## src/rtl/seq_det_pkg.sv

```systemverilog
// Shared definitions for the serial pattern detector: default sizes,
// the power-on pattern and the active-configuration record.
package seq_det_pkg;

  localparam int MAX_LEN_DEF = 8;
  localparam int CNT_W_DEF   = 16;
  localparam int LEN_W_DEF   = $clog2(MAX_LEN_DEF + 1);

  // After reset the detector behaves as an overlapping "101" detector.
  localparam logic [MAX_LEN_DEF-1:0] RESET_PATTERN = MAX_LEN_DEF'('b101);
  localparam logic [LEN_W_DEF-1:0]   RESET_LEN     = LEN_W_DEF'(3);

  // Active configuration; field widths set the widest supported pattern.
  typedef struct packed {
    logic [MAX_LEN_DEF-1:0] pattern;
    logic [LEN_W_DEF-1:0]   len;
    logic                   overlap;
  } cfg_t;

endpackage

```

## src/rtl/seq_detector_sat_counter.sv

```systemverilog
// Saturating event counter. A clear coinciding with an increment
// yields 1 so the event arriving on the clearing edge is kept.
module sat_counter #(
  parameter int W = 16
) (
  input  logic         clock,
  input  logic         reset,
  input  logic         inc,
  input  logic         clr,
  output logic [W-1:0] count
);

  function automatic logic [W-1:0] sat_inc(input logic [W-1:0] v);
    return (&v) ? v : v + 1'b1;
  endfunction

  // Count events, holding at all-ones instead of wrapping.
  always_ff @(posedge clock) begin
    if (reset) begin
      count <= '0;
    end else if (clr) begin
      count <= W'(inc);
    end else if (inc) begin
      count <= sat_inc(count);
    end
  end

endmodule

```

## src/rtl/seq_detector.sv

```systemverilog
// Serial bit-pattern detector with a runtime-programmable pattern,
// overlapping / non-overlapping matching and a saturating match counter.
// The pattern's bit [len-1] is the oldest bit, bit [0] the newest.
// MAX_LEN must not exceed the package's MAX_LEN_DEF.
module seq_detector
  import seq_det_pkg::*;
#(
  parameter  int MAX_LEN = MAX_LEN_DEF,
  parameter  int CNT_W   = CNT_W_DEF,
  localparam int LEN_W   = $clog2(MAX_LEN + 1)
) (
  input  logic               clock,
  input  logic               reset,
  input  logic               in_valid,
  input  logic               in,
  input  logic               cfg_load,
  input  logic [MAX_LEN-1:0] cfg_pattern,
  input  logic [LEN_W-1:0]   cfg_len,
  input  logic               cfg_overlap,
  input  logic               cnt_clear,
  output logic               out,
  output logic [CNT_W-1:0]   match_count,
  output logic [LEN_W-1:0]   fill_out
);

  cfg_t               cfg;
  logic [MAX_LEN-1:0] hist, hist_nxt, shifted, mask, pat;
  logic [LEN_W-1:0]   fill, fill_nxt, len;
  logic               match;

  // A zero length would match nothing meaningful; over-long lengths
  // cannot be held in the history register.
  function automatic logic [LEN_W-1:0] clamp_len(input logic [LEN_W-1:0] l);
    if (l == '0) return LEN_W'(1);
    if (int'(l) > MAX_LEN) return LEN_W'(MAX_LEN);
    return l;
  endfunction

  // Masked compare of the newest len bits and next history/fill.
  always_comb begin
    pat     = MAX_LEN'(cfg.pattern);
    len     = LEN_W'(cfg.len);
    shifted = {hist[MAX_LEN-2:0], in};
    mask    = '0;
    for (int i = 0; i < MAX_LEN; i++) begin
      mask[i] = (i < int'(len));
    end
    match = in_valid && !cfg_load
         && (int'(fill) + 1 >= int'(len))
         && (((shifted ^ pat) & mask) == '0);
    hist_nxt = hist;
    fill_nxt = fill;
    if (cfg_load) begin
      hist_nxt = '0;
      fill_nxt = '0;
    end else if (in_valid) begin
      hist_nxt = shifted;
      if (match && !cfg.overlap) begin
        fill_nxt = '0;
      end else if (int'(fill) < MAX_LEN) begin
        fill_nxt = fill + 1'b1;
      end
    end
  end

  // Configuration, history, fill level and the registered match pulse.
  always_ff @(posedge clock) begin
    if (reset) begin
      cfg  <= '{pattern: RESET_PATTERN, len: RESET_LEN, overlap: 1'b1};
      hist <= '0;
      fill <= '0;
      out  <= 1'b0;
    end else begin
      if (cfg_load) begin
        cfg <= '{pattern: MAX_LEN_DEF'(cfg_pattern),
                 len:     LEN_W_DEF'(clamp_len(cfg_len)),
                 overlap: cfg_overlap};
      end
      hist <= hist_nxt;
      fill <= fill_nxt;
      out  <= match;
    end
  end

  assign fill_out = fill;

  sat_counter #(.W(CNT_W)) u_cnt (
    .clock (clock),
    .reset (reset),
    .inc   (match),
    .clr   (cnt_clear),
    .count (match_count)
  );

endmodule

```

## config.mk

```make
export PLATFORM = ihp-sg13g2
export DESIGN_NAME = seq_detector
export DESIGN_NICKNAME = d
export VERILOG_FILES = /design/src/rtl/seq_det_pkg.sv /design/src/rtl/seq_detector_sat_counter.sv /design/src/rtl/seq_detector.sv
export SDC_FILE = /design/constraint.sdc
export NUM_CORES = 1
export LEC_CHECK = 0
export BUFFER_PORTS_ARGS = -buffer_cell sg13g2_buf_4
export CAP_MARGIN = 0
export CORE_ASPECT_RATIO = 1.4
export CORE_MARGIN = 20
export CORE_UTILIZATION = 53
export CTS_CLUSTER_SIZE = 6
export DETAILED_ROUTE_END_ITERATION = 6
export GPL_TIMING_DRIVEN = 0
export PLACE_DENSITY_LB_ADDON = 0.1
export SYNTH_ARGS = -nofsm -noshare
export SYNTH_HDL_FRONTEND = slang
export SYNTH_SLANG_ARGS = --single-unit
```

## constraint.sdc

```tcl
create_clock -name clock -period 2 [get_ports clock]
set_input_delay 0 -clock clock [delete_from_list [all_inputs] [get_ports clock]]
set_output_delay 0 -clock clock [all_outputs]
set_load 0.05 [all_outputs]
```

After elaboration in Yosys (flattened, before gate mapping). Cells that the tools add are included.

Input bits: 19. Register bits after elaboration: 41.

Bitwise operators: 3. Equality and inequality tests: 1. Reductions and logical operators: 16. $lt $le $gt $ge: 11. Multiplexer cells: 16. $add $sub $neg: 3.

Operators by type and width (number): 4-bit 2-to-1 mux (6); 16-bit by 1-bit adder with 16-bit output (second input constant) (1); 3-bit by 4-bit less-than comparator with 1-bit output (first input constant) (4); 16-bit AND reduction (1); 1-bit 2-to-1 mux (10); 8-bit bitwise AND (1); 8-bit logical NOT (1); 1-bit by 4-bit less-than comparator with 1-bit output (first input constant) (2); 2-bit by 4-bit less-than comparator with 1-bit output (first input constant) (2); 8-bit bitwise XOR (1); 2-bit AND reduction (3); 4-bit by 1-bit adder with 5-bit output (second input constant) (1); 5-bit by 4-bit greater-or-equal comparator with 1-bit output (1); 4-bit by 1-bit adder with 4-bit output (second input constant) (1); 4-bit greater-than comparator (second input constant) (1); 1-bit logical AND (4); 4-bit logical NOT (1); 4-bit less-than comparator (second input constant) (1); 2-bit nonzero test (2); 2-bit OR reduction (2); 1-bit logical NOT (2); 2-bit inequality test (second input constant) (1); 1-bit inverter (1).

Longest topological paths before layout. Gate-level depths: netlist (run 1).

Depth in word-level cells: 9. Mapped depth: 9.

Modules after synthesis. Synthesis (run 1) repeated with hierarchy kept, for this count alone.

Cells, all modules: 254. Area, all modules: 4089.5 µm².

Modules (own cells, without submodules): seq_detector (area an instance 2396.7 µm², times used 1, sequential area each 1224.7 µm², cells an instance 148); sat_counter (area an instance 1692.8 µm², times used 1, sequential area each 783.8 µm², cells an instance 106).

Worst setup path before layout (run 1). Ideal clock, no wire load.

Path kind: flip-flop to flip-flop. Start point: register fill[1], in the netlist fill_out[1]. End point: register u_cnt.count[14]. Path buffers: 2. Arrival time: 1307 ps. Setup slack: 555 ps. Library setup time: 138 ps. Stages on the path, launching flop included: 9. Required time: 1862 ps. Cell sequence: dfrbpq_1 nand2_1 o21ai_1 and4_1 buf_8 and2_2 buf_8 nand4_1 a221oi_1.

Word-level cells in the longest chain between the ends: 5.

Ends and longest elaborated chain: from (decl) (line seq_detector.sv:28) `logic [LEN_W-1:0] fill, fill_nxt, len;`; from (signal assigned) (line seq_detector.sv:80) `fill <= fill_nxt;`; 4-bit by 1-bit adder with 5-bit output (line seq_detector.sv:49) `&& (int'(fill) + 1 >= int'(len))`; 5-bit by 4-bit greater-or-equal comparator with 1-bit output (line seq_detector.sv:49); 1-bit logical AND (line seq_detector.sv:49); 1-bit logical AND (line seq_detector.sv:50) `&& (((shifted ^ pat) & mask) == '0);`; 2-bit AND reduction (no source line); to (signal assigned) (line seq_detector_sat_counter.sv:22) `count <= W'(inc);`; to (signal assigned) (line seq_detector_sat_counter.sv:24) `count <= sat_inc(count);`; to (decl) (line seq_detector_sat_counter.sv:10) `output logic [W-1:0] count`.

Every way passes these cells. A chain may end at the register's enable or synchronous reset.

Worst setup path after layout (run 1).
Start point: register cfg (netlist bit len[2]). End point: register u_cnt.count[13].

Word-level cells in the longest chain between the ends: 5.

Ends and longest elaborated chain: from (decl) (line seq_detector.sv:26) `cfg_t cfg;`; from (signal assigned) (line seq_detector.sv:69) `cfg <= '{pattern: RESET_PATTERN, len: RESET_LEN, overlap: 1'b1};`; from (signal assigned) (line seq_detector.sv:75) `cfg <= '{pattern: MAX_LEN_DEF'(cfg_pattern),`; 1-bit by 4-bit less-than comparator with 1-bit output (tied with other cells) (line seq_detector.sv:46) `mask[i] = (i < int'(len));`; 8-bit bitwise AND (line seq_detector.sv:50); 8-bit logical NOT (line seq_detector.sv:50); 1-bit logical AND (*) (line seq_detector.sv:50); 2-bit AND reduction (no source line) (*).

Mark *: on every way between the ends. The rest lies on a longest branch, timed or not.

==> impl_metrics.ini, run 1 <==
[routing]
wl_per_cell_um = 21.2
routed_via_density = 5.51
vias = 2098
routed_wl_um = 8080
drcViolationCount = 0
metal4_length_um = 494
wl_metal2_um = 4710
dr.pass1.iters = 4
antenna_left = 0
wl_metal3_um = 2870
drtIter0Drc = 92

[logic_synthesis]
yosys.area.top_type = dfrbpq_1
avgSynthCellArea_um2 = 15.9
netlist_area_um2 = 4160
synth_flop_cell = dfrbpq_1
synth.most_common_cell = dfrbpq_1
synth_top_area_share_pct = 48.3
ys_seq_elements = 41
synth.top_cells.by_area = dfrbpq_1, nand2_1, a21oi_1, mux2_1, nor2_1
synth_seq_area_share_pct = 48.3
synthCells = 261
synth_common_cells = dfrbpq_1, nand2_1, a21oi_1
ys_types = 31
ys_warn_count = 1

[setup_path]
cp_top_family = simple AND/OR/NAND/NOR gates
r2r_start = len[2]
startpoint_type = register
cp.buffers_inverters = 4
path_class = register to register
crit_fanout = 8
crit_path_start = len[2]
required_ps = 2100
slowest_delay_ps = 200
slowest_stage = a221oi_1
arrival_ps = 1820
crit_path_end_kind = register
crit_chain = buf_8 > buf_1 > nand2_1 > or2_1 > a221oi_1 > or3_1 > buf_2 > buf_1 > nor2_1 > a221oi_1

[finish]
syn2layout_area_growth_pct = 32.3
fillCellCount = 355
num_antenna_cells = 0
post-route-util_pct = 72.4
drive_gt1_share_pct = 15.2
fin_nets = 395

[pwr]
irDropWorstVdd_uv = 3460
p_leak_nw = 164
cellPowerDensity_nw_per_um2 = 300

[grt]
grt_max_degree = 9
gr-usage-all-layers_pct = 6.99
grt_antenna_before_repair = 0
first_global_vias = 2026
grt_pass1_wl_um = 12600
overflow = 0

[place]
numPortBuffers = 39
hpwl_um = 6170
gp_congestion = 0.505

[timing]
timing.hold.ws_ps = -0.364
clock-skew-final_ps = 4.40
tns_ps = 0
drv_fanout = 0
fmax_mhz = 581
period_needed_ps = 1720
slew_viol_final = 0
slew_headroom_pct = 89.1
tightest_slew_ps = 273
rsz0062_at_grt = no
fin_crit_sh_pct = 86.0
hold_viol = 1
final-setup-viol-count = 0

[run_status]
status = complete, but fails checks
violations = hold timing

[job]
max_cap_violations = 0

[floorplanning]
die_h_um = 145
dieArea_um2 = 16600
core-area_um2 = 7590
start_util_pct = 54.8
ios = 40
die_w_um = 115
rows = 27
taps = 0

[cts]
clock_latency_ps = 240
cts_setup_buffers = 0
clk_pin_slew_worst_paths_ps = 40
cts_tree = done
clock-sinks = 41
htree_levels = 3
cts_resized = 0
cts-buffers-inserted = 9
cts_max_path_buffers = 2
root_buffer = buf_4

[hold_path]
worstHoldStart = reset
min_path_type = input pin to register
## logic make-up after synthesis
logic type                count (synthesis)  share of synthesized area (%)
AOI/OAI and AO/OA                        40                           9.51
xor gates and xnor gates                 12                           4.19
buffers and inverters                    23                           4.84
DFF                                      41                           48.3
muxes                                    10                           4.36
other                                     1                          0.175
and+or+nand+nor                         134                           28.6
## sequential cells by signal, summed over array words and instances (netlist names)
register     count
len              4
pat              8
u_cnt.count     16
cfg              1
out              1
hist             7
fill_out         4
## worst paths after layout
| check | endpoint | slack [ps] | depth (start not counted) |
|---|---|---|---|
| hold / removal | pat[1] | -0.4 | 3 |
| setup reg to reg | u_cnt.count[13] | 280 | 10 |
| setup / recovery | u_cnt.count[13] | 280 | 10 |
| hold reg to reg | pat[5] | 320 | 2 |
## worst min-delay path, cell delays in order
cell and delay (ps):
buf_4 70, buf_1 100, a21oi_1 40
## power by group
group          internal (mW)  total [mW]  switching [mW]
Clock                  0.176       0.372           0.197
Sequential              1.12        1.13          0.0110
Combinational         0.0725       0.150          0.0770
## through the flow
stage          setup slack, ps  cell area, µm²  total power [mW]  instances
3_5_place_dp               285            5090              1.27        350
5_1_grt                    162            5500              1.71        381
4_1_cts                    266            5480              1.66        380
6_report                   280            5500              1.65        381
3_3_place_gp               569            5020              1.26        340
2_1_floorplan              555            4450              1.22        301
## cell usage in the layout, fill, tap and decap left out
cell type	instances
buf_4	48
dfrbpq_1	41
tiehi	41
nand2_1	37
a21oi_1	23
nor2_1	20
inv_1	18
buf_1	16
nor3_1	15
dlygate4sd3_1	15
nand2b_1	13
nand4_1	11
mux2_1	10
o21ai_1	9
nand3_1	9
and2_1	9
xnor2_1	7
xor2_1	5
and4_1	5
a221oi_1	4
nor2b_1	4
buf_2	3
buf_8	3
a22oi_1	3
or2_1	2
or3_1	2
and3_1	2
nor4_1	1
a21oi_2	1
nor3_2	1
and2_2	1
nor2_2	1
nand3b_1	1
## per-layer routing
metal	share of wire [%]	vias to the layer above	GRT usage (%)
Metal1	-	1126	-
Metal3	36	64	8.64
Metal4	6.1	0	0
Metal5	0	-	0
Metal2	58	908	20.4
## timing repair
| action | 4_1_cts | 5_1_grt |
|---|---|---|
| hold endpoints to repair | 14 | 1 |
| hold buffers | 14 | 1 |
| endpoints found under the setup margin | 0 | 0 |
## layout make-up
type	instances	area (µm²)	share of cell area (%)
Tie cell	41	298	5.41
Timing Repair Buffer	64	884	16.1
Multi-Input combinational cell	196	1940	35.3
Inverter	11	59.9	1.09
Buffer	12	142	2.57
Sequential cell	41	2010	36.5
Clock buffer	9	131	2.37
Clock inverter	7	38.1	0.693
Note: power is estimated with default switching activity, not from simulation.
==> run 2, diff against run 1 <==
Settings changed: CORE_ASPECT_RATIO 1.4 to 0.8, CORE_UTILIZATION 53 to 26.
==> impl_metrics.ini, run 2 (synthesis gave the netlist of run 1 again) <==
[routing]
drcViolationCount = 0
routed_via_density = 5.36
routed_wl_um = 8910
antenna_left = 0
vias = 1999
wl_per_cell_um = 23.9
drtIter0Drc = 95
dr.pass1.iters = 4

[pwr]
power.switching_uw = 326
pwr-share-comb_pct = 7.7
clkPwrFrac_pct = 31.2
p_sw_share_pct = 17.6
pwr-share-seq_pct = 61.1
cellPowerDensity_nw_per_um2 = 340
internal-power_mw = 1.53
irDropWorstVdd_uv = 3110
p_leak_nw = 650

[cts]
cts-buffers-inserted = 9
cts_setup_buffers = 0
cts_max_path_buffers = 2
clock_latency_ps = 170
root_buffer = buf_8
clk_pin_slew_worst_paths_ps = 30
clock-sinks = 41
cts_tree = done
htree_levels = 3

[finish]
fillCellCount = 1029
top_register = u_cnt.count
final_cell_area_um2 = 5450
fin_nets = 387
stdcell_count = 373
largest_reg_flops = 16
final_cell_mix = dfrbpq_1, tiehi, buf_4, nand2_1, a21oi_1
syn2layout_area_growth_pct = 31.1
post-route-util_pct = 35.2
num_antenna_cells = 0
regArea_um2 = 2010
multi_input_area_um2 = 1940
drive_gt1_share_pct = 15.5

[setup_path]
required_ps = 2030
path_class = register to register
cp.buffers_inverters = 4
crit_chain = buf_8 > buf_1 > nand2_1 > or2_1 > a221oi_1 > or3_1 > buf_2 > buf_1 > nor2_1 > a221oi_1
slowest_delay_ps = 230
slowest_stage = or3_1
startpoint_type = register
arrival_ps = 1860
cp_top_family = simple AND/OR/NAND/NOR gates
crit_fanout = 8
crit_path_end_kind = register

[timing]
hold_viol = 0
fmax_mhz = 547
final-setup-viol-count = 0
tightest_slew_ps = 274
slew_viol_final = 0
drv_fanout = 0
fin_crit_sh_pct = 91.5
tns_ps = 0
slew_headroom_pct = 89.1
timing.final.ws_setup_ps = 171
clock-skew-final_ps = 2.19
period_needed_ps = 1830
rsz0062_at_grt = no

[grt]
grt_max_degree = 9
overflow = 0
grt_antenna_before_repair = 0
gr-usage-all-layers_pct = 4.51
grt_pass1_wl_um = 14000
first_global_vias = 2215

[place]
numPortBuffers = 39
place_ws_ps = 159
gp_congestion = 0.495
place_inst = 350
hpwl_um = 6960
post_dp_cell_area_um2 = 5090

[hold_path]
min_path_type = input pin to register

[floorplanning]
rows = 29
die_h_um = 153
start_util_pct = 26.9
dieArea_um2 = 27800
die_w_um = 181
ios = 40
core-area_um2 = 15500
taps = 0

[job]
max_cap_violations = 0

[run_status]
status = finished, final reports clean
[run 2: final cells by class]
class,count,area share (%)
Inverter,11,1.10
Sequential cell,41,36.8
Buffer,12,2.60
Clock buffer,9,3.89
Tie cell,41,5.46
Timing Repair Buffer,56,13.8
Clock inverter,7,0.699
Multi-Input combinational cell,196,35.6
[run 2: stage by stage]
| step | hold slack (ps) | total power [mW] |
|---|---|---|
| after floorplan | 106 | 1.22 |
| after global placement | 179 | 1.27 |
| after detailed placement | 180 | 1.28 |
| after CTS | 3.72 | 1.88 |
| after global routing | 3.26 | 1.92 |
| final | 11.3 | 1.85 |
[run 2: path summary, 6_finish.rpt]
check                             from  slack [ps]              end  cells after the start
worst max-delay path            len[2]         170  u_cnt.count[13]                     10
worst min-delay path                in          10          hist[0]                      3
worst max register to register  len[2]         170  u_cnt.count[13]                     10
worst min register to register  pat[5]         320           pat[5]                      2
[run 2: power by group through the flow]
stage | combinational (mW) | clock (mW) | sequential [mW]
2_1_floorplan | 0.0786 | 0 | 1.14
3_3_place_gp | 0.129 | 0 | 1.14
3_5_place_dp | 0.136 | 0 | 1.14
4_1_cts | 0.144 | 0.598 | 1.13
5_1_grt | 0.160 | 0.627 | 1.13
6_report | 0.143 | 0.579 | 1.13
[run 2: timing repair]
| action | in CTS | in global routing |
|---|---|---|
| endpoints found under the setup margin | 0 | 0 |
| resized for setup | 0 | 0 |
| hold buffers | 7 | 0 |
| hold endpoints to repair | 7 | 0 |
[run 2: tightest hold or removal path, cell delays in order]
cell	delay (ps)
buf_4	60
nand2_1	30
a21oi_1	50
[run 2: layer usage]
layer   wire length [µm]  vias up  share of wire (%)  global-route usage, %
Metal1                 -     1111                  -                      -
Metal2              4310      879                 48                   9.81
Metal3              4590        9                 51                   8.35
Metal4                16        0               0.18                      0
Metal5                 0        -                  0                      0
==> run 3, diff against run 2 <==
Settings changed: ABC_CLOCK_PERIOD_IN_PS set to 1800, SKIP_CTS_REPAIR_TIMING set to 1.
Clock period 2 ns to 1.8 ns, I/O delays scaled along.
==> impl_metrics.ini, run 3 (synthesis gave the netlist of run 1 again) <==
[hold_path]
worstHoldStart = cfg_pattern[7]
min_path_type = input pin to register
hold_depth = 3
holdPathEnd = pat[7]

[timing]
slew_headroom_pct = 88.2
tightest_slew_ps = 296
hold_viol = 0
fmax_mhz = 621
fin_crit_sh_pct = 89.4
slew_viol_final = 0
period_needed_ps = 1610
final-setup-viol-count = 0
tns_ps = 0
rsz0062_at_grt = no
drv_fanout = 0
timing.hold.ws_ps = 1.64
clock-skew-final_ps = 2.30
timing.final.ws_setup_ps = 190

[place]
post_dp_cell_area_um2 = 5090
gp_congestion = 0.495
place_inst = 350
place_ws_ps = -40.7
hpwl_um = 6960
numPortBuffers = 39

[cts]
clk_pin_slew_worst_paths_ps = 30
cts-buffers-inserted = 9
clock-sinks = 41
cts_max_path_buffers = 2
clock_latency_ps = 170
root_buffer = buf_8
cts_tree = done
htree_levels = 3

[setup_path]
startpoint_type = register
arrival_ps = 1640
crit_fanout = 8
crit_chain = buf_8 > buf_2 > nand2_1 > or2_1 > a221oi_1 > or3_1 > buf_2 > buf_2 > nor2_1 > a221oi_1
crit_path_end_kind = register
reg2regPathDepth = 10
slowest_stage = a221oi_1
r2r_end = u_cnt.count[13]
required_ps = 1830
cp_top_family = simple AND/OR/NAND/NOR gates
path_class = register to register
crit_top_cell = buf_2
cp.buffers_inverters = 4
slowest_delay_ps = 220
r2r_start = len[2]
reg2reg_slack_ps = 190

[pwr]
cellPowerDensity_nw_per_um2 = 381
p_leak_nw = 651
power_mw = 2.06
irDropWorstVdd_uv = 3450

[finish]
post-route-util_pct = 34.9
final_cell_mix = dfrbpq_1, tiehi, buf_4, nand2_1, a21oi_1
largest_reg_flops = 16
multi_input_area_um2 = 1940
regArea_um2 = 2010
drive_gt1_share_pct = 16.2
syn2layout_area_growth_pct = 30.0
top_register = u_cnt.count
num_antenna_cells = 0
final_cell_area_um2 = 5410
fin_nets = 385
fillCellCount = 1035
stdcell_count = 371

[routing]
drtIter0Drc = 89
dr.pass1.iters = 4
antenna_left = 0
routed_wl_um = 8910
metal4_length_um = 18
wl_per_cell_um = 24.0
drcViolationCount = 0
routed_via_density = 5.35
vias = 1984
wl_metal3_um = 4550
wl_metal2_um = 4340
highest_layer = Metal4

[floorplanning]
die_w_um = 181
dieArea_um2 = 27800
rows = 29
start_util_pct = 26.9
taps = 0
ios = 40
die_h_um = 153
core-area_um2 = 15500

[grt]
gr-usage-all-layers_pct = 4.48
overflow = 0
grt_max_degree = 9
grt_antenna_before_repair = 0
first_global_vias = 2189
grt_pass1_wl_um = 13900

[job]
max_cap_violations = 0

[run_status]
status = finished, final reports clean
-- run 3: worst max path at each step --
| stage | from | end | slack, ps | cells past startpoint |
|---|---|---|---|---|
| 3_3_place_gp | fill_out[1] | fill_out[0] | 260 | 7 |
| 5_1_grt | len[2] | u_cnt.count[14] | 50 | 10 |
| 6_report | len[2] | u_cnt.count[13] | 190 | 10 |
| 3_5_place_dp | len[2] | u_cnt.count[13] | -40 | 10 |
| 4_1_cts | len[2] | u_cnt.count[13] | -50 | 10 |
| 2_1_floorplan | fill_out[1] | u_cnt.count[14] | 360 | 8 |
-- run 3: routing by layer --
layer,vias up,GRT usage (%)
Metal5,-,0
Metal4,0,0
Metal3,9,8.34
Metal2,869,9.69
Metal1,1106,-
-- run 3: report_power, final --
| part | switching [mW] | internal, mW | total [mW] |
|---|---|---|---|
| sequential | 0.0117 | 1.25 | 1.26 |
| clock | 0.262 | 0.379 | 0.642 |
| combinational | 0.0875 | 0.0691 | 0.157 |
| total | 0.361 | 1.70 | 2.06 |
-- run 3: final cells by class --
cell class,count,area share (%)
Sequential cell,41,37.2
Inverter,11,1.11
Clock buffer,9,3.93
Clock inverter,7,0.705
Buffer,12,2.62
Tie cell,41,5.51
Multi-Input combinational cell,196,35.9
Timing Repair Buffer,54,13.1
-- run 3: tightest hold or removal path, stage by stage --
cell,delay (ps)
buf_4,60
nand2_1,30
a21oi_1,50
